<file path="src/rtl/regbank_pkg.sv">
// Shared types and constants for the register-bank readout block.
package regbank_pkg;

   localparam int unsigned DEF_WORD_W    = 16;
   localparam int unsigned DEF_NUM_WORDS = 4;

   // Index reported on the checksum beat (one past the last word).
   localparam logic [2:0] CSUM_IDX = 3'(DEF_NUM_WORDS);

   typedef enum logic [1:0] {
      IDLE,
      SEND,
      CSUM,
      DONE
   } state_e;

   function automatic logic [2:0] csum_idx(input int unsigned num_words);
      return 3'(num_words);
   endfunction

endpackage

</file>
<file path="src/rtl/regbank_next_idx.sv">
// Priority search: lowest enabled index at or above from_i, plus flags for
// "nothing left" and "found index is the highest enabled one".
module regbank_next_idx
   import regbank_pkg::*;
#(
   parameter int unsigned NUM_WORDS = DEF_NUM_WORDS
) (
   input  logic [NUM_WORDS-1:0] mask_i,
   input  logic [3:0]           from_i,
   output logic [2:0]           idx_o,
   output logic                 none_o,
   output logic                 last_o
);

   logic found_c;
   logic more_c;

   always_comb begin
      idx_o   = '0;
      found_c = 1'b0;
      more_c  = 1'b0;
      for (int unsigned i = 0; i < NUM_WORDS; i++) begin
         if (mask_i[i] && (i >= 32'(from_i))) begin
            if (!found_c) begin
               idx_o   = 3'(i);
               found_c = 1'b1;
            end else begin
               more_c = 1'b1;
            end
         end
      end
      none_o = !found_c;
      last_o = found_c && !more_c;
   end

endmodule

</file>
<file path="src/rtl/regbank_reader.sv">
// Streams the enabled words of a snapshotted register image over a valid/ready
// port. Optional trailing XOR checksum beat: define REGBANK_READER_CSUM_EN.
module regbank_reader
   import regbank_pkg::*;
#(
   parameter int unsigned WORD_W    = DEF_WORD_W,
   parameter int unsigned NUM_WORDS = DEF_NUM_WORDS
) (
   input  logic                        clk,
   input  logic                        reset,
   input  logic                        start,
   input  logic [NUM_WORDS-1:0]        word_mask,
   input  logic [NUM_WORDS*WORD_W-1:0] data_string,
   input  logic                        out_ready,
   output logic                        out_valid,
   output logic [WORD_W-1:0]           out_data,
   output logic [2:0]                  out_idx,
   output logic                        out_last,
   output logic                        busy,
   output logic                        done
);

`ifdef REGBANK_READER_CSUM_EN
   localparam bit         CSUM_ON    = 1'b1;
   localparam logic [2:0] CSUM_IDX_P = csum_idx(NUM_WORDS);
   logic [WORD_W-1:0] csum_q;
`else
   localparam bit         CSUM_ON    = 1'b0;
`endif

   state_e                      state_q;
   logic [NUM_WORDS-1:0]        mask_q;
   logic [NUM_WORDS*WORD_W-1:0] data_q;
   logic                        valid_q;
   logic [WORD_W-1:0]           data_o_q;
   logic [2:0]                  idx_q;
   logic                        last_q;
   logic                        busy_q;
   logic                        done_q;

   logic [NUM_WORDS-1:0]        srch_mask;
   logic [NUM_WORDS*WORD_W-1:0] srch_data;
   logic [3:0]                  srch_from;
   logic [2:0]                  nxt_idx;
   logic                        nxt_none;
   logic                        nxt_last;
   logic                        nxt_is_last;
   logic [WORD_W-1:0]           nxt_word;

   // In IDLE the search runs on the live inputs so the first beat can be
   // registered on the same edge that takes the snapshot.
   always_comb begin
      srch_mask = mask_q;
      srch_data = data_q;
      srch_from = 4'(idx_q) + 4'd1;
      if (state_q == IDLE) begin
         srch_mask = word_mask;
         srch_data = data_string;
         srch_from = '0;
      end
      nxt_word = '0;
      for (int unsigned i = 0; i < NUM_WORDS; i++) begin
         if (nxt_idx == 3'(i)) nxt_word = srch_data[i*WORD_W +: WORD_W];
      end
      nxt_is_last = nxt_last && !CSUM_ON;
   end

   regbank_next_idx #(
      .NUM_WORDS (NUM_WORDS)
   ) u_next_idx (
      .mask_i (srch_mask),
      .from_i (srch_from),
      .idx_o  (nxt_idx),
      .none_o (nxt_none),
      .last_o (nxt_last)
   );

   always_ff @(posedge clk or posedge reset) begin
      if (reset) begin
         state_q  <= IDLE;
         mask_q   <= '0;
         data_q   <= '0;
         valid_q  <= 1'b0;
         data_o_q <= '0;
         idx_q    <= '0;
         last_q   <= 1'b0;
         busy_q   <= 1'b0;
         done_q   <= 1'b0;
`ifdef REGBANK_READER_CSUM_EN
         csum_q   <= '0;
`endif
      end else begin
         done_q <= 1'b0;
         case (state_q)
            IDLE: begin
               if (start) begin
                  mask_q <= word_mask;
                  data_q <= data_string;
                  busy_q <= 1'b1;
`ifdef REGBANK_READER_CSUM_EN
                  csum_q <= '0;
`endif
                  if (!nxt_none) begin
                     state_q  <= SEND;
                     valid_q  <= 1'b1;
                     data_o_q <= nxt_word;
                     idx_q    <= nxt_idx;
                     last_q   <= nxt_is_last;
                  end else begin
`ifdef REGBANK_READER_CSUM_EN
                     state_q  <= CSUM;
                     valid_q  <= 1'b1;
                     data_o_q <= '0;
                     idx_q    <= CSUM_IDX_P;
                     last_q   <= 1'b1;
`else
                     state_q  <= DONE;
                     done_q   <= 1'b1;
`endif
                  end
               end
            end
            SEND: begin
               if (out_ready) begin
`ifdef REGBANK_READER_CSUM_EN
                  csum_q <= csum_q ^ data_o_q;
`endif
                  if (!nxt_none) begin
                     data_o_q <= nxt_word;
                     idx_q    <= nxt_idx;
                     last_q   <= nxt_is_last;
                  end else begin
`ifdef REGBANK_READER_CSUM_EN
                     state_q  <= CSUM;
                     data_o_q <= csum_q ^ data_o_q;
                     idx_q    <= CSUM_IDX_P;
                     last_q   <= 1'b1;
`else
                     state_q  <= DONE;
                     valid_q  <= 1'b0;
                     data_o_q <= '0;
                     idx_q    <= '0;
                     last_q   <= 1'b0;
                     done_q   <= 1'b1;
`endif
                  end
               end
            end
`ifdef REGBANK_READER_CSUM_EN
            CSUM: begin
               if (out_ready) begin
                  state_q  <= DONE;
                  valid_q  <= 1'b0;
                  data_o_q <= '0;
                  idx_q    <= '0;
                  last_q   <= 1'b0;
                  done_q   <= 1'b1;
               end
            end
`endif
            DONE: begin
               state_q <= IDLE;
               busy_q  <= 1'b0;
            end
            default: begin
               state_q <= IDLE;
            end
         endcase
      end
   end

   assign out_valid = valid_q;
   assign out_data  = data_o_q;
   assign out_idx   = idx_q;
   assign out_last  = last_q;
   assign busy      = busy_q;
   assign done      = done_q;

endmodule

</file>
<file path="config.mk">
export PLATFORM = asap7
export DESIGN_NAME = regbank_reader
export DESIGN_NICKNAME = d
export VERILOG_FILES = /design/src/rtl/regbank_pkg.sv /design/src/rtl/regbank_next_idx.sv /design/src/rtl/regbank_reader.sv
export SDC_FILE = /design/constraint.sdc
export NUM_CORES = 1
export LEC_CHECK = 0
export ABC_AREA = 1
export BUFFER_PORTS_ARGS = -buffer_cell BUFx2_ASAP7_75t_R
export CAP_MARGIN = 20
export CORE_MARGIN = 1
export CORE_UTILIZATION = 55
export CORNER = BC
export CTS_BUF_LIST = BUFx4_ASAP7_75t_R
export DETAILED_ROUTE_END_ITERATION = 10
export PLACE_DENSITY = 0.86
export SLEW_MARGIN = 40
export SYNTH_ARGS = -nofsm -noshare
export SYNTH_HDL_FRONTEND = slang
export SYNTH_SLANG_ARGS = --single-unit
</file>
<file path="constraint.sdc">
# times in ps, capacitances in fF
create_clock -name clk -period 580 [get_ports clk]
set_clock_uncertainty 15 [all_clocks]
set_input_delay 29 -clock clk [delete_from_list [all_inputs] [get_ports clk]]
set_output_delay 29 -clock clk [all_outputs]
set_load 2 [all_outputs]
</file>
<file path="asap7_excerpts/config.mk">
# From asap7/config.mk (excerpt)
# The design's config.mk overrides what is set with ?=.
export DONT_USE_CELLS          = *x1p*_ASAP7* *xp*_ASAP7*
export DONT_USE_CELLS          += SDF* ICG*
export IO_PLACER_H             ?= M4
export IO_PLACER_V             ?= M5
export PLACE_DENSITY ?= 0.60
export MIN_ROUTING_LAYER       ?= M2
export MIN_CLK_ROUTING_LAYER   ?= M4
export MAX_ROUTING_LAYER       ?= M7
</file>
<file path="asap7_excerpts/tech.lef">
# From asap7/lef/asap7_tech_1x_201209.lef (excerpt)
LAYER M1
  TYPE ROUTING ;
  DIRECTION VERTICAL ;
  PITCH 0.036 ;
  WIDTH 0.018 ;
END M1
LAYER M2
  TYPE ROUTING ;
  DIRECTION HORIZONTAL ;
  WIDTH 0.018 ;
  PITCH 0.045 0.036 ;
END M2
LAYER M3
  TYPE ROUTING ;
  DIRECTION VERTICAL ;
  PITCH 0.036 ;
  WIDTH 0.018 ;
END M3
LAYER M4
  TYPE ROUTING ;
  DIRECTION HORIZONTAL ;
  PITCH 0.048 ;
  WIDTH 0.024 ;
END M4
LAYER M5
  TYPE ROUTING ;
  DIRECTION VERTICAL ;
  PITCH 0.048 ;
  WIDTH 0.024 ;
END M5
LAYER M6
  TYPE ROUTING ;
  DIRECTION HORIZONTAL ;
  PITCH 0.064 ;
  WIDTH 0.032 ;
END M6
LAYER M7
  TYPE ROUTING ;
  DIRECTION VERTICAL ;
  PITCH 0.064 ;
  WIDTH 0.032 ;
  TYPE ROUTING ;
  DIRECTION VERTICAL ;
END M7
# From asap7/lef/asap7sc7p5t_28_R_1x_220121a.lef (excerpt)
SITE asap7sc7p5t
  CLASS CORE ;
  SIZE 0.054 BY 0.270 ;
END asap7sc7p5t
</file>
<file path="asap7_excerpts/setRC.tcl">
# From asap7/setRC.tcl (excerpt)
# kohm/um and fF/um, for estimates until the routed wires are extracted.
set_layer_rc -layer M2 -resistance 4.62311E-02 -capacitance 1.84542E-01
set_layer_rc -layer M3 -resistance 3.63251E-02 -capacitance 1.53955E-01
set_layer_rc -layer M4 -resistance 2.03083E-02 -capacitance 1.89434E-01
set_layer_rc -layer M5 -resistance 1.93005E-02 -capacitance 1.71593E-01
set_layer_rc -layer M6 -resistance 1.18619E-02 -capacitance 1.76146E-01
set_layer_rc -layer M7 -resistance 1.25311E-02 -capacitance 1.47030E-01
set_wire_rc -signal -resistance 3.23151E-02 -capacitance 1.73323E-01
set_wire_rc -clock -resistance 5.13971E-02 -capacitance 1.44549E-01
</file>
<file path="asap7_excerpts/cells.lib">
/* Parts of the Liberty data used for synthesis and timing (excerpt, values as in the source).
   Cells: for some kinds of gate, the type with the most total area after synthesis of run 1. Some
   cells of the worst setup path after layout of run 1 are included. Delay tables are given for some
   arcs of that path. All files have the units and conditions of the first. Everything else is left
   out. */
/* asap7/lib/NLDM/asap7sc7p5t_AO_RVT_FF_nldm_211120.lib.gz */
library (asap7sc7p5t_AO_RVT_FF_nldm_211120) {
  delay_model : table_lookup;
  capacitive_load_unit (1,ff);
  leakage_power_unit : "1pW";
  time_unit : "1ps";
  voltage_unit : "1V";
  nom_temperature : 0;
  nom_voltage : 0.77;
  operating_conditions (PVT_0P77V_0C) {
    process : 1;
    temperature : 0;
    voltage : 0.77;
  }
  cell (AO21x1_ASAP7_75t_R) {
    area : 0.08748;
    leakage_power () {
      value : 82.0151;
    }
    pin (Y) {
      direction : output;
      function : "(A1 * A2) + (B)";
    }
    pin (A1) {
      direction : input;
      capacitance : 0.620008;
    }
    pin (A2) {
      direction : input;
      capacitance : 0.634173;
    }
    pin (B) {
      direction : input;
      capacitance : 0.634463;
    }
  }
}
/* asap7/lib/NLDM/asap7sc7p5t_INVBUF_RVT_FF_nldm_220122.lib.gz */
library (asap7sc7p5t_INVBUF_RVT_FF_nldm_211120) {
  lu_table_template (delay_template_7x7_x1) {
    variable_1 : input_net_transition;
    variable_2 : total_output_net_capacitance;
  }
  cell (INVx1_ASAP7_75t_R) {
    area : 0.04374;
    pin (Y) {
      direction : output;
      function : "!A";
      timing () {
        related_pin : "A";
        timing_sense : negative_unate;
        timing_type : combinational;
        cell_fall (delay_template_7x7_x1) {
          index_1 ("5, 10, 20, 40, 80, 160, 320");
          index_2 ("0.72, 1.44, 2.88, 5.76, 11.52, 23.04, 46.08");
          values ( \
            "4.69356, 6.37879, 9.72935, 16.3992, 29.7051, 56.2699, 109.458", \
            "5.91043, 7.93671, 11.3697, 17.9746, 31.2557, 57.8164, 110.967", \
            "7.4414, 10.1602, 14.3589, 21.2492, 34.4354, 61.0358, 114.182", \
            "9.35102, 13.0167, 18.6943, 27.2499, 40.9069, 67.4718, 120.526", \
            "11.6061, 16.525, 24.021, 35.6269, 53.035, 80.1167, 133.667", \
            "14.0438, 20.6049, 30.6629, 45.8437, 69.4384, 104.651, 159.314", \
            "15.9662, 24.7547, 38.2493, 58.9832, 90.5531, 137.12, 207.424" \
          );
        }
      }
    }
    pin (A) {
      direction : input;
      capacitance : 0.683716;
    }
  }
}
/* asap7/lib/NLDM/asap7sc7p5t_SIMPLE_RVT_FF_nldm_211120.lib.gz */
library (asap7sc7p5t_SIMPLE_RVT_FF_nldm_250407) {
  lu_table_template (delay_template_7x7) {
    variable_1 : input_net_transition;
    variable_2 : total_output_net_capacitance;
  }
  cell (NOR2x1_ASAP7_75t_R) {
    area : 0.08748;
    cell_leakage_power : 45.8729;
    leakage_power () {
      value : 45.8729;
    }
    pin (Y) {
      direction : output;
      function : "(!A * !B)";
    }
    pin (A) {
      direction : input;
      capacitance : 1.08944;
    }
    pin (B) {
      direction : input;
      capacitance : 1.10419;
    }
  }
  cell (NOR3x1_ASAP7_75t_R) {
    area : 0.16038;
    pin (Y) {
      direction : output;
      function : "(!A * !B * !C)";
      timing () {
        related_pin : "B";
        timing_sense : negative_unate;
        timing_type : combinational;
        cell_rise (delay_template_7x7) {
          index_1 ("5, 10, 20, 40, 80, 160, 320");
          index_2 ("0.72, 1.44, 2.88, 5.76, 11.52, 23.04, 46.08");
          values ( \
            "8.19015, 10.1253, 13.9165, 21.4225, 36.3844, 66.2253, 125.876", \
            "9.44048, 11.4086, 15.2188, 22.7375, 37.6992, 67.551, 127.243", \
            "11.0296, 13.3781, 17.5859, 25.1534, 40.143, 70.0151, 129.704", \
            "13.156, 16.0531, 21.0276, 29.6446, 44.9233, 74.8611, 134.572", \
            "15.505, 19.3334, 25.7006, 36.2439, 53.7946, 84.4272, 144.278", \
            "17.8726, 22.9904, 31.4711, 45.1034, 66.6673, 102.061, 163.443", \
            "20.5557, 27.2449, 38.2917, 56.0463, 84.0228, 127.828, 198.741" \
          );
        }
      }
    }
    pin (A) {
      direction : input;
      capacitance : 1.43523;
    }
    pin (B) {
      direction : input;
      capacitance : 1.39649;
    }
    pin (C) {
      direction : input;
      capacitance : 1.3572;
    }
  }
}
/* asap7/lib/NLDM/asap7sc7p5t_SEQ_RVT_FF_nldm_220123.lib */
library (asap7sc7p5t_SEQ_RVT_FF_nldm_220123) {
  lu_table_template (delay_template_7x7) {
    variable_1 : input_net_transition;
    variable_2 : total_output_net_capacitance;
  }
  cell (DFFASRHQNx1_ASAP7_75t_R) {
    area : 0.37908;
    leakage_power () {
      value : 190.671;
    }
    pin (QN) {
      direction : output;
      function : "IQN";
      timing () {
        related_pin : "CLK";
        timing_sense : non_unate;
        timing_type : rising_edge;
        cell_rise (delay_template_7x7) {
          index_1 ("5, 10, 20, 40, 80, 160, 320");
          index_2 ("0.72, 1.44, 2.88, 5.76, 11.52, 23.04, 46.08");
          values ( \
            "36.9439, 40.4758, 46.3054, 55.9834, 72.4464, 103.23, 163.707", \
            "38.459, 42.001, 47.8334, 57.5094, 74.0094, 104.727, 165.441", \
            "41.1668, 44.7092, 50.5411, 60.2201, 76.7139, 107.432, 168.159", \
            "45.1073, 48.6359, 54.4694, 64.1477, 80.6348, 111.372, 172.001", \
            "50.24, 53.786, 59.6159, 69.2883, 85.7843, 116.456, 177.253", \
            "56.9003, 60.432, 66.263, 75.9417, 92.3965, 123.158, 183.723", \
            "64.9872, 68.507, 74.3301, 83.9773, 100.474, 131.281, 191.669" \
          );
        }
      }
    }
    pin (CLK) {
      direction : input;
      capacitance : 0.503152;
    }
    pin (D) {
      direction : input;
      capacitance : 0.623429;
    }
    pin (RESETN) {
      direction : input;
      capacitance : 0.802909;
    }
    pin (SETN) {
      direction : input;
      capacitance : 1.16446;
    }
    ff (IQN,IQNN) {
      clear : "!SETN";
      clocked_on : "CLK";
      next_state : "!D";
      preset : "!RESETN";
    }
  }
}
</file>
Word level (Yosys, flattened, before mapping)
Cells that the tools add are included.
- add/subtract/negate cells: 1
- bitwise logic cells: 0
- divide/modulo/power cells: 0
- mux-type cells: 54
- order comparisons: 4
- shift operators: 0
- eq/ne operators: 9
- reductions and logical operators: 15
- multiply operators: 0
- operators by type and width (kind ; count):
    16-bit 2-to-1 mux ; 8
    64-bit 2-to-1 mux ; 1
    16-bit one-hot mux with 2 select lines ; 1
    3-bit 2-to-1 mux ; 9
    1-bit 2-to-1 mux ; 23
    1-bit by 4-bit >= comparator with 1-bit output, first input constant ; 2
    2-bit by 4-bit >= comparator with 1-bit output, first input constant ; 2
    2-bit 2-to-1 mux ; 4
    4-bit 2-to-1 mux ; 2
    1-bit one-hot mux with 2 select lines ; 4
    3-bit by 2-bit == test with 1-bit output, second input constant ; 2
    2-bit inequality test, second input constant ; 3
    3-bit one-hot mux with 2 select lines ; 1
    1-bit logical AND ; 5
    5-bit AND reduction ; 1
    3-bit by 1-bit adder with 4-bit output, second input constant ; 1
    2-bit one-hot mux with 2 select lines ; 1
    2-bit AND reduction ; 2
    4-bit AND reduction ; 1
    2-bit nonzero test ; 2
    3-bit by 1-bit == test with 1-bit output, second input constant ; 1
    3-bit logical NOT ; 1
    3-bit AND reduction ; 1
    2-bit by 1-bit == test with 1-bit output, second input constant ; 1
    other kinds (4) ; 4
- output and inout bits: 23
- RAM bits: 0
- word-level logic and storage cells: 92
- input bits: 72
- latch bits: 0
- memories: 0
- ROM bits: 0
- bits in registers: 93

Longest topological paths before layout
Gate-level depths: netlist of run 1.
- depth in word-level cells: 19
- mapped depth: 13

Cells and area by module
A second synthesis of run 1 with hierarchy kept.
- cell total of the unflattened synthesis: 726
- area, all modules: 93.195 sq um
- by module, submodules not included (module ; times used ; sequential area each (sq um) ; area an instance (sq um) ; cells an instance):
    regbank_reader ; 1 ; 35.254 ; 90.192 ; 695
    regbank_next_idx ; 1 ; 0.000 ; 3.003 ; 31

Worst setup path after synthesis of run 1
OpenSTA, ideal clock, no wires.
- path kind: register -> register
- start: register state_q[1]
- end: register data_o_q[0], in the netlist out_data[0]
- path slack: 319.4 ps
- library setup time: 14.9 ps
- data arrival time: 230.7 ps
- cell stages (with the launch flop): 14
- cells stage by stage: DFFASRHQNx1 > BUFx4f > NAND2x2 > NAND2x1 > NAND2x1 > INVx2 > NOR2x2 > AOI21x1 > INVx3 > NAND2x2 > INVx4 > BUFx12f > NAND2x1 > NAND2x1
- cells in the longest elaborated chain, start to end: 19
- elaborated cells between the ends (all ways): 41
- ends and longest elaborated chain (element ; line ; source):
    start, declared ; regbank_reader.sv:31 ; state_e state_q;
    start signal, assigned ; regbank_reader.sv:80 ; state_q <= IDLE;
    start signal, assigned ; regbank_reader.sv:104 ; state_q <= SEND;
    start signal, assigned ; regbank_reader.sv:117 ; state_q <= DONE;
    2-bit logical NOT ; regbank_reader.sv:56, regbank_reader.sv:94 ;
    4-bit 2-to-1 mux ; regbank_reader.sv:56 ; if (state_q == IDLE) begin
    1-bit by 4-bit >= comparator with 1-bit output ; regbank_next_idx.sv:23 ; if (mask_i[i] && (i >= 32'(from_i))) begin
    1-bit logical AND ; regbank_next_idx.sv:23 ;
    1-bit 2-to-1 mux ; regbank_next_idx.sv:23 ;
    1-bit 2-to-1 mux ; regbank_next_idx.sv:24 ; if (!found_c) begin
    3-bit 2-to-1 mux ; regbank_next_idx.sv:23 ;
    3-bit 2-to-1 mux ; regbank_next_idx.sv:24 ;
    3-bit 2-to-1 mux ; regbank_next_idx.sv:23 ;
    3-bit 2-to-1 mux ; regbank_next_idx.sv:24 ;
    3-bit 2-to-1 mux ; regbank_next_idx.sv:23 ;
    3-bit logical NOT ; regbank_reader.sv:63 ; if (nxt_idx == 3'(i)) nxt_word = srch_data[i*WORD_W +: WORD_W];
    16-bit 2-to-1 mux (4 in series) ; regbank_reader.sv:63 ;
    16-bit 2-to-1 mux (on tied branches) ; regbank_reader.sv:128, regbank_reader.sv:103 ;
    16-bit 2-to-1 mux (on tied branches) ; regbank_reader.sv:124, regbank_reader.sv:96 ;
    16-bit one-hot mux with 2 select lines ; regbank_reader.sv:94 ; case (state_q)
    end signal, assigned ; regbank_reader.sv:106 ; data_o_q <= nxt_word;
    end signal, assigned ; regbank_reader.sv:129 ; data_o_q <= nxt_word;
    end, declared ; regbank_reader.sv:35 ; logic [WORD_W-1:0] data_o_q;
Several ways; a longest one is shown, not always the timed one. The select of a mux whose other input is x is not followed.
A chain may end at the register's enable or synchronous reset.

Worst setup path in the final report of run 1
- start: register state_q[1]
- end: register data_o_q[3], in the netlist out_data[3]
Same word-level chain as after synthesis.

The excerpt's cells in the synthesized netlist of run 1
- instances and area (cell type ; count ; total area (sq um)):
    DFFASRHQNx1 ; 91 ; 34.496
    NOR2x1 ; 126 ; 11.022
    AO21x1 ; 103 ; 9.010
    NOR3x1 ; 26 ; 4.170
    INVx1 ; 31 ; 1.356
    types not in the excerpt (18) ; 241 ; 23.620
    all cells ; 618 ; 83.675

Cell delays on the worst setup path of the routed design of run 1
Extracted parasitics: loads include the wires, and delays are computed at the effective capacitance, not at the whole load.
- path kind: register -> register
- launch clock arrival: 48.4 ps
- arcs (cell type ; pins ; edges ; wire delay to the input (ps) ; input transition (ps) ; load capacitance (fF) ; arc delay (ps)):
    DFFASRHQNx1 ; CLK->QN ; rise->rise ; 0.0 ; 18.9 ; 24.36 ; 108.9
    AND3x1 ; A->Y ; rise->rise ; 2.9 ; 158.4 ; 17.76 ; 80.8
    INVx1 ; A->Y ; rise->fall ; 2.1 ; 115.2 ; 3.74 ; 30.7
    NAND2x1 ; A->Y ; fall->rise ; 0.2 ; 42.4 ; 3.08 ; 25.9
    NOR2x1 ; A->Y ; rise->fall ; 0.2 ; 39.1 ; 25.87 ; 72.7
    NOR3x1 ; B->Y ; fall->rise ; 7.5 ; 145.9 ; 1.76 ; 24.1
    NOR2x1 ; B->Y ; rise->fall ; 0.3 ; 34.8 ; 1.26 ; 12.9
    OAI21x1 ; A1->Y ; fall->rise ; 0.0 ; 14.5 ; 0.73 ; 10.3
- data arrival time: 428.2 ps
- data required time: 600.0 ps
- path slack: 171.8 ps

==> flow_summary.ini, run 1 <==
[status]
status = finished, final reports clean

[power_and_ir_drop]
power_w = 0.00178
power.internal_w = 0.000909
netSwitchingFraction_pct = 48.9
leakage_nw = 50.6
power.density_mw_per_mm2 = 16700
ir_worst_vdd_v = 0.00554
p_sw_w = 0.000870
pwr-share-comb_pct = 64.9
p_seq_share_pct = 28.2
clkPwrFrac_pct = 6.8

[sta]
finalSetupViolCount = 0
timing.slew.headroom_pct = 37.6
post-route-period-util_pct = 70.4
maxSlewViolCount = 0
tns_ps = 0
fmax_mhz = 2450
tightest_slew_ps = 200
rsz0062_at_grt = no
hold_viol = 0
period_needed_ps = 408

[synth]
synthCells = 618
ys_types = 23
syn_area_um2 = 83.7
synth_seq_cells = 91
synth_area_per_cell_um2 = 0.135
ys_seq_area_share_pct = 41.2
synth_warnings = 1

[finish]
final_common_cell = BUFx2
final_cell_mix = 237 x BUFx2, 126 x NOR2x1, 103 x AO21x1
multiInputGateArea_um2 = 43.9
instances_no_fill = 1011
nFillCells = 689
postLayoutCoreUtil_pct = 71.6
antennaDiodeCount = 0
regArea_um2 = 34.5
layout.nets = 991
syn_to_final_growth_pct = 27.4
drive_gt1_share_pct = 32.8

[setup_path]
critPathKind = reg -> reg
arrival_ps = 428
path_max_fanout = 18
critPathTopFamily = simple AND/OR/NAND/NOR gates
cp-end-kind = flip-flop
max_stage_delay_ps = 109
cpMostUsedCell = NOR2x1
critPathRequiredTime_ps = 600
cp-start-kind = flip-flop
worstPathBufferInverterCount = 1
cp_slowest_cell = DFFASRHQNx1
crit_chain = AND3x1, INVx1, NAND2x1, NOR2x1, NOR3x1, NOR2x1, OAI21x1

[clock_network]
cts_setup_buffers = 0
root_buffer = BUFx4
path_clk_slew_ps = 19
worstSkewPairLatency_ps = 48
htree_levels = 3
cts.sink_count = 91
hold_buffers = 137
cts_buffer_depth = 2
cts_buffers = 9
cts_resized = 0
cts_tree = built

[placement]
portBuffers = 93
hpwl_um = 1280
routabilityCongestion = 0.572
dp.cells = 852

[die]
core-area_um2 = 149
die_h_um = 14.3
row_count = 45
die_x_um = 14.3
die_area_um2 = 205
io_pins = 95
start_util_pct = 56.2

[drt]
wl_per_cell_um = 1.89
route.detailed.drc = 0
drt_iter0_drc = 112
via_per_inst = 6.52
drt-pass1-iter-count = 4
m4_length_um = 232
via_count = 6591
m2Wirelength_um = 643
dr_wl_m3_um = 960
routed_wl_um = 1910
postRouteAntennaNets = 0

[global_route]
grt_pass1_vias = 6402
overflow = 0
track_usage_pct = 11.5
grt_pass1_wl_um = 3080
grt_max_degree = 121

[job]
cap_violations = 0

[hold_path]
hp-class = in -> reg
[stage by stage]
step	area (um2)	worst slack, ps	hold WS (ps)
detailed placement	94.2	175	24.0
global route	107	161	0.0429
finish	107	172	1.92
global placement	94.0	183	23.5
floorplan	87.6	319	16.9
CTS	105	171	0.108
[sequential cells by signal, indices dropped and copies added (netlist names)]
name / flops
data_q: 64
state_q: 2
done: 1
out_idx: 2
out_last: 1
mask_q: 3
out_valid: 1
busy: 1
out_data: 16
[cell usage after synthesis]
cell         instances  area, um2
AND2x2               1     0.0875
OAI21x1             29       3.38
BUFx3                4      0.350
NAND2x2              9       1.31
TIELOx1              1     0.0437
BUFx12f              1      0.262
INVx2                3      0.175
NOR2x2               1      0.146
OA21x2              26       2.65
AO21x1             103       9.01
NOR2x1             126       11.0
INVx4                1     0.0875
NAND2x1             86       7.52
AOI21x1             30       3.50
DFFASRHQNx1         91       34.5
INVx1               31       1.36
NAND3x1              5      0.802
BUFx2               38       2.77
TIEHIx1              1     0.0437
BUFx4f               2      0.233
NOR3x1              26       4.17
INVx3                1     0.0729
AND3x1               2      0.175
[logic make-up after synthesis]
kind of cell,synth area share [%]
compound gates,22.2
buf+inv,6.34
flops,41.2
simple gates,30.2
other cells,0.105
[power groups by stage]
stage,Combinational (W),Sequential (W),Clock (W)
6_report,0.00116,0.000502,0.000122
3_3_place_gp,0.00109,0.000503,0
5_1_grt,0.00120,0.000508,0.000128
2_1_floorplan,0.00103,0.000473,0
4_1_cts,0.00114,0.000501,0.000122
3_5_place_dp,0.00111,0.000507,0
[area by class of cell]
type	instances	area share (%)
well taps	90	2.46
tie cells	92	3.77
clock buffers	10	0.957
flip-flops and latches	91	32.4
multi-input cells	444	41.2
inverters	36	1.61
repair buffers	245	17.5
clock inverters	3	0.205
[worst paths after layout]
kind | from | endpoint | slack (ps) | cells past startpoint
hold reg to reg | busy$_DFFE_PP0P_ | busy$_DFFE_PP0P_ | 24 | 1
setup reg to reg | state_q[1]$_DFFE_PP0P_ | out_data[3]$_DFFE_PP0P_ | 172 | 7
max in group asynchronous | reset | data_q[20]$_DFFE_PP0P_ | 423 | 7
hold / removal | word_mask[2] | mask_q[2]$_DFFE_PP0P_ | 2 | 4
setup / recovery | state_q[1]$_DFFE_PP0P_ | out_data[3]$_DFFE_PP0P_ | 172 | 7
min in group asynchronous | reset | done$_DFF_PP0_ | 11 | 5
[worst reg2reg max path: stages (launching register included)]
cell and delay, ps:
DFFASRHQNx1 109, AND3x1 84, INVx1 33, NAND2x1 26, NOR2x1 73, NOR3x1 32, NOR2x1 13, OAI21x1 10
[metal layers]
layer	up-vias	part of all wire [%]	global-route usage [%]
M1	2502	-	-
M2	3506	34	25.5
M3	511	50	23.5
M4	72	12	3.41
M5	0	3.9	3.79
M6	0	0	0
M7	-	0	0
No activity file was read; power rests on OpenSTA's default activity.
==> inputs of run 2 (changes only) <==
==> constraint.sdc (replaced) <==
# times in ps, capacitances in fF
create_clock -name clk -period 390 [get_ports clk]
set_clock_uncertainty 15 [all_clocks]
set_input_delay 19.5 -clock clk [delete_from_list [all_inputs] [get_ports clk]]
set_output_delay 19.5 -clock clk [all_outputs]
set_load 2 [all_outputs]
==> run 2 against run 1 <==
Hold slack lost 2.2 ps; non-clock buffer count grew 65; largest cell class unchanged; critical path type unchanged; fmax grew 25%; the run now ends with hold timing unresolved; critical path depth shrank 1; critical endpoint is now data_q[62]$_DFFE_PP0P_; highest routed layer unchanged.
==> flow_summary.ini, run 2 (same netlist as run 1, synthesis figures left out) <==
[finish]
syn_to_final_growth_pct = 32.9
top_register = data_q
largest_reg_flops = 64
final_common_cell = BUFx2
multiInputGateArea_um2 = 43.9
regArea_um2 = 34.5
final_cell_mix = 298 x BUFx2, 126 x NOR2x1, 103 x AO21x1
nFillCells = 645
drive_gt1_share_pct = 37.3
antennaDiodeCount = 0
postLayoutCoreUtil_pct = 74.6
layout.nets = 1056

[drt]
via_per_inst = 6.56
via_count = 7072
routed_wl_um = 2040
postRouteAntennaNets = 0
drt_iter0_drc = 216
route.detailed.drc = 0
drt-pass1-iter-count = 4
wl_per_cell_um = 1.89

[setup_path]
cp-end-kind = flip-flop
r2r_setup_slack_ps = 63
arrival_ps = 358
r2r_end = data_q[62]$_DFFE_PP0P_
cp-start-kind = flip-flop
critPathRequiredTime_ps = 421
path_max_fanout = 105
reg2reg_depth = 6
critPathKind = reg -> reg
timing.rr.start = state_q[1]$_DFFE_PP0P_

[die]
die_area_um2 = 205
start_util_pct = 56.2
row_count = 45
io_pins = 95
core-area_um2 = 149
die_x_um = 14.3
die_h_um = 14.3

[hold_path]
hold_end = busy$_DFFE_PP0P_
whs_path_depth = 4
hp-class = in -> reg
min-delay-start = start

[clock_network]
cts_setup_buffers = 0
path_clk_slew_ps = 19
root_buffer = BUFx4
cts_tree = built
cts.sink_count = 91
worstSkewPairLatency_ps = 50
cts_buffer_depth = 2
htree_levels = 3
cts_buffers = 9

[sta]
fmax_mhz = 3060
holdWs_ps = -0.240
hold_viol = 1
finalSetupViolCount = 0
tightest_slew_ps = 238
rsz0062_at_grt = no
post-route-period-util_pct = 83.8
maxSlewViolCount = 0
tns_ps = 0
period_needed_ps = 327
timing.slew.headroom_pct = 25.5

[job]
cap_violations = 0

[global_route]
overflow = 0
track_usage_pct = 12.1
grt_pass1_vias = 6482
grt_max_degree = 106
grt_pass1_wl_um = 3200

[placement]
routabilityCongestion = 0.583
hpwl_um = 1320
portBuffers = 93

[status]
violations = hold timing
status = finished, violations left

[power_and_ir_drop]
leakage_nw = 53.2
ir_worst_vdd_v = 0.00960
power.density_mw_per_mm2 = 25500
==> run 2: power breakdown <==
| group | switching, W | internal [W] | leakage, nW |
|---|---|---|---|
| Sequential | 0.000135 | 0.000583 | 10.3 |
| Clock | 0.000123 | 0.0000626 | 0.962 |
| Combinational | 0.00110 | 0.000828 | 41.9 |
==> run 2: routing by layer <==
metal  wire [um]  global-route usage [%]  vias to the layer above
M5            84                    3.73                        0
M6             0                       0                        0
M7             0                       0                        -
M4           248                    3.33                       91
M3          1060                    25.2                      603
M2           649                    26.6                     3744
M1             -                       -                     2634
==> run 2: worst max-delay path by stage <==
stage / start / endpoint / slack (ps) / cells past startpoint
2_1_floorplan: state_q[1]$_DFFE_PP0P_ / out_data[0]$_DFFE_PP0P_ / 129 / 13
3_3_place_gp: state_q[1]$_DFFE_PP0P_ / out_data[5]$_DFFE_PP0P_ / 105 / 8
3_5_place_dp: state_q[1]$_DFFE_PP0P_ / out_data[2]$_DFFE_PP0P_ / 95 / 9
4_1_cts: state_q[1]$_DFFE_PP0P_ / out_data[2]$_DFFE_PP0P_ / 92 / 9
5_1_grt: state_q[1]$_DFFE_PP0P_ / out_data[3]$_DFFE_PP0P_ / 75 / 9
6_report: state_q[1]$_DFFE_PP0P_ / data_q[62]$_DFFE_PP0P_ / 63 / 6
==> run 2: cell type report <==
class / instances / share of cell area [%]
Timing Repair Buffer: 310 / 20.7
Sequential cell: 91 / 31.0
Multi-Input combinational cell: 444 / 39.5
Clock buffer: 9 / 0.826
Inverter: 36 / 1.55
Tie cell: 92 / 3.62
Clock inverter: 6 / 0.380
Tap cell: 90 / 2.36
==> run 2: timing repair <==
action,CTS,global route
hold buffers,177,28
endpoints found under the setup margin,0,0
resized for setup,0,0
hold endpoints to repair,121,55
==> run 2: worst max-delay path, stage by stage (launching register included) <==
cell and delay, ps:
DFFASRHQNx1 51, BUFx3 33, AND3x4 44, BUFx6f 39, NOR2x1 22, AO21x1 21, BUFx2 15
==> run 2: metrics by stage <==
| stage | hold slack (ps) | instance area [um2] | total power [W] | cells | setup slack (ps) |
|---|---|---|---|---|---|
| 3_3_place_gp | 20.6 | 94.6 | 0.00237 | 856 | 105 |
| 5_1_grt | 0.877 | 111 | 0.00292 | 1078 | 74.8 |
| 6_report | -0.240 | 111 | 0.00283 | 1078 | 63.1 |
| 2_1_floorplan | 7.42 | 87.6 | 0.00224 | 708 | 129 |
| 3_5_place_dp | 20.7 | 94.9 | 0.00242 | 858 | 95.3 |
| 4_1_cts | -31.5 | 109 | 0.00277 | 1050 | 91.6 |
==> inputs of run 3 (changes only) <==
==> constraint.sdc (replaced) <==
# times in ps, capacitances in fF
create_clock -name clk -period 310 [get_ports clk]
set_clock_uncertainty 15 [all_clocks]
set_input_delay 15.5 -clock clk [delete_from_list [all_inputs] [get_ports clk]]
set_output_delay 15.5 -clock clk [all_outputs]
set_load 2 [all_outputs]
==> run 3 against run 2 <==
The flow finishes with violations (setup timing); final area grew 3.9%; critical path type unchanged; sequential power increased by 26%; critical endpoint is now data_q[38]$_DFFE_PP0P_; final cell count grew 5.7%; clock power rose by 28%; global-route usage is essentially flat; non-clock buffer count increased by 60; sequential share of layout area fell by 1.2 points; clock-buffer cell count is the same.
==> flow_summary.ini, run 3 (same netlist as run 1, synthesis figures left out) <==
[sta]
period_needed_ps = 327
finalSetupViolCount = 25
fmax_mhz = 3060
setup_slack_ps = -16.7
holdWs_ps = 1.67
tightest_slew_ps = 302
rsz0062_at_grt = no
post-route-period-util_pct = 105
hold_viol = 0
timing.slew.headroom_pct = 5.54
maxSlewViolCount = 0

[die]
die_area_um2 = 205
die_h_um = 14.3
start_util_pct = 56.2
core-area_um2 = 149
die_x_um = 14.3
row_count = 45
io_pins = 95

[finish]
largest_reg_flops = 64
instances_no_fill = 1139
postLayoutCoreUtil_pct = 77.6
regArea_um2 = 34.5
drive_gt1_share_pct = 41.0
syn_to_final_growth_pct = 38.1
multiInputGateArea_um2 = 43.9
layout.nets = 1116
nFillCells = 600
final_cell_mix = 355 x BUFx2, 126 x NOR2x1, 103 x AO21x1
antennaDiodeCount = 0
stdcell_area_um2 = 116
final_common_cell = BUFx2
top_register = data_q

[drt]
routed_wl_um = 2210
drt-pass1-iter-count = 4
wl_per_cell_um = 1.94
via_per_inst = 6.43
drt_iter0_drc = 220
route.detailed.drc = 0
postRouteAntennaNets = 0
via_count = 7321

[setup_path]
critPathRequiredTime_ps = 341
worstPathBufferInverterCount = 3
critPathTopFamily = buffers and inverters
r2r_setup_slack_ps = -17
arrival_ps = 357
path_max_fanout = 135
cp.depth = 6
cp_slowest_cell = DFFASRHQNx1
cp-start-kind = flip-flop
cp-end-kind = flip-flop
critPathKind = reg -> reg
worstSetupStartpoint = state_q[1]$_DFFE_PP0P_
max_stage_delay_ps = 52
crit_chain = BUFx3, AND3x4, BUFx6f, NOR2x1, AO21x1, BUFx2
r2r_end = data_q[38]$_DFFE_PP0P_
reg2reg_depth = 6
timing.rr.start = state_q[1]$_DFFE_PP0P_
critPathCapture = data_q[38]$_DFFE_PP0P_

[clock_network]
cts_tree = built
htree_levels = 3
cts_buffer_depth = 2
worstSkewPairLatency_ps = 49
cts.sink_count = 91
cts_buffers = 9
root_buffer = BUFx4
cts_resized = 0
path_clk_slew_ps = 21

[global_route]
grt_max_degree = 136
overflow = 0
track_usage_pct = 12.0
grt_pass1_vias = 6520
grt_pass1_wl_um = 3200

[power_and_ir_drop]
netSwitchingFraction_pct = 48.4
p_sw_w = 0.00174
ir_worst_vdd_v = 0.0114
p_seq_share_pct = 25.2
leakage_nw = 55.9
clkPwrFrac_pct = 6.6
power.internal_w = 0.00186
pwr-share-comb_pct = 68.2
power.density_mw_per_mm2 = 31100

[placement]
routabilityCongestion = 0.587
dp.cells = 861
place_area_um2 = 95.1
dpl_worst_slack_ps = 35.3
hpwl_um = 1260
portBuffers = 93

[status]
status = finished, violations left
violations = setup timing

[hold_path]
hp-class = in -> reg

[job]
cap_violations = 0
[run 3: changes by cell type in the layout (fill, tap and decap cells not counted), sizes merged]
cell	before	now
BUF	319	379
INV	42	43
[run 3: worst reg2reg max path, stage by stage, from the launching register on]
cell and delay [ps]:
DFFASRHQNx1 52, BUFx3 36, AND3x4 29, BUFx6f 44, NOR2x1 112, AO21x1 21, BUFx2 14
[run 3: metrics by stage]
step	power (W)	TNS, ps
floorplan	0.00281	0
global placement	0.00300	0
detailed placement	0.00304	0
CTS	0.00348	0
global route	0.00369	0
finish	0.00360	-285
[run 3: how the worst min path moves through the flow]
stage                     from  cells past startpoint                     end  slack, ps
2_1_floorplan  data_string[16]                      1  data_q[16]$_DFFE_PP0P_          3
3_3_place_gp   data_string[39]                      2  data_q[39]$_DFFE_PP0P_         17
3_5_place_dp   data_string[39]                      2  data_q[39]$_DFFE_PP0P_         17
4_1_cts         data_string[1]                      2   data_q[1]$_DFFE_PP0P_        -36
5_1_grt        data_string[63]                      5  data_q[63]$_DFFE_PP0P_        0.2
6_report       data_string[63]                      5  data_q[63]$_DFFE_PP0P_          2
[run 3: what timing repair did]
action | in CTS | in global routing
endpoints found under the hold margin | 181 | 160
setup buffers | 0 | 0
hold buffers | 177 | 85
endpoints found under the setup margin | 0 | 0
[run 3: layer usage]
metal | GRT usage (%) | wire length [um] | up-vias
M1 | - | - | 2755
M2 | 25.9 | 650 | 3869
M3 | 25.6 | 1190 | 620
M4 | 3.18 | 286 | 77
M5 | 3.85 | 84 | 0
M6 | 0 | 0 | 0
M7 | 0 | 0 | -
[run 3: power groups by stage]
stage               Combinational [W]  Clock (W)  Sequential [W]
finish                        0.00245   0.000236        0.000906
CTS                           0.00235   0.000235        0.000899
global placement              0.00209          0        0.000906
detailed placement            0.00213          0        0.000910
global route                  0.00253   0.000247        0.000915
floorplan                     0.00193          0        0.000885
[run 3: final cells by class]
class | count | share of cell area, %
multi-input cells | 444 | 38.0
flip-flops and latches | 91 | 29.9
inverters | 36 | 1.49
clock inverters | 7 | 0.391
tie cells | 92 | 3.48
clock buffers | 9 | 0.795
well taps | 90 | 2.27
repair buffers | 370 | 23.7
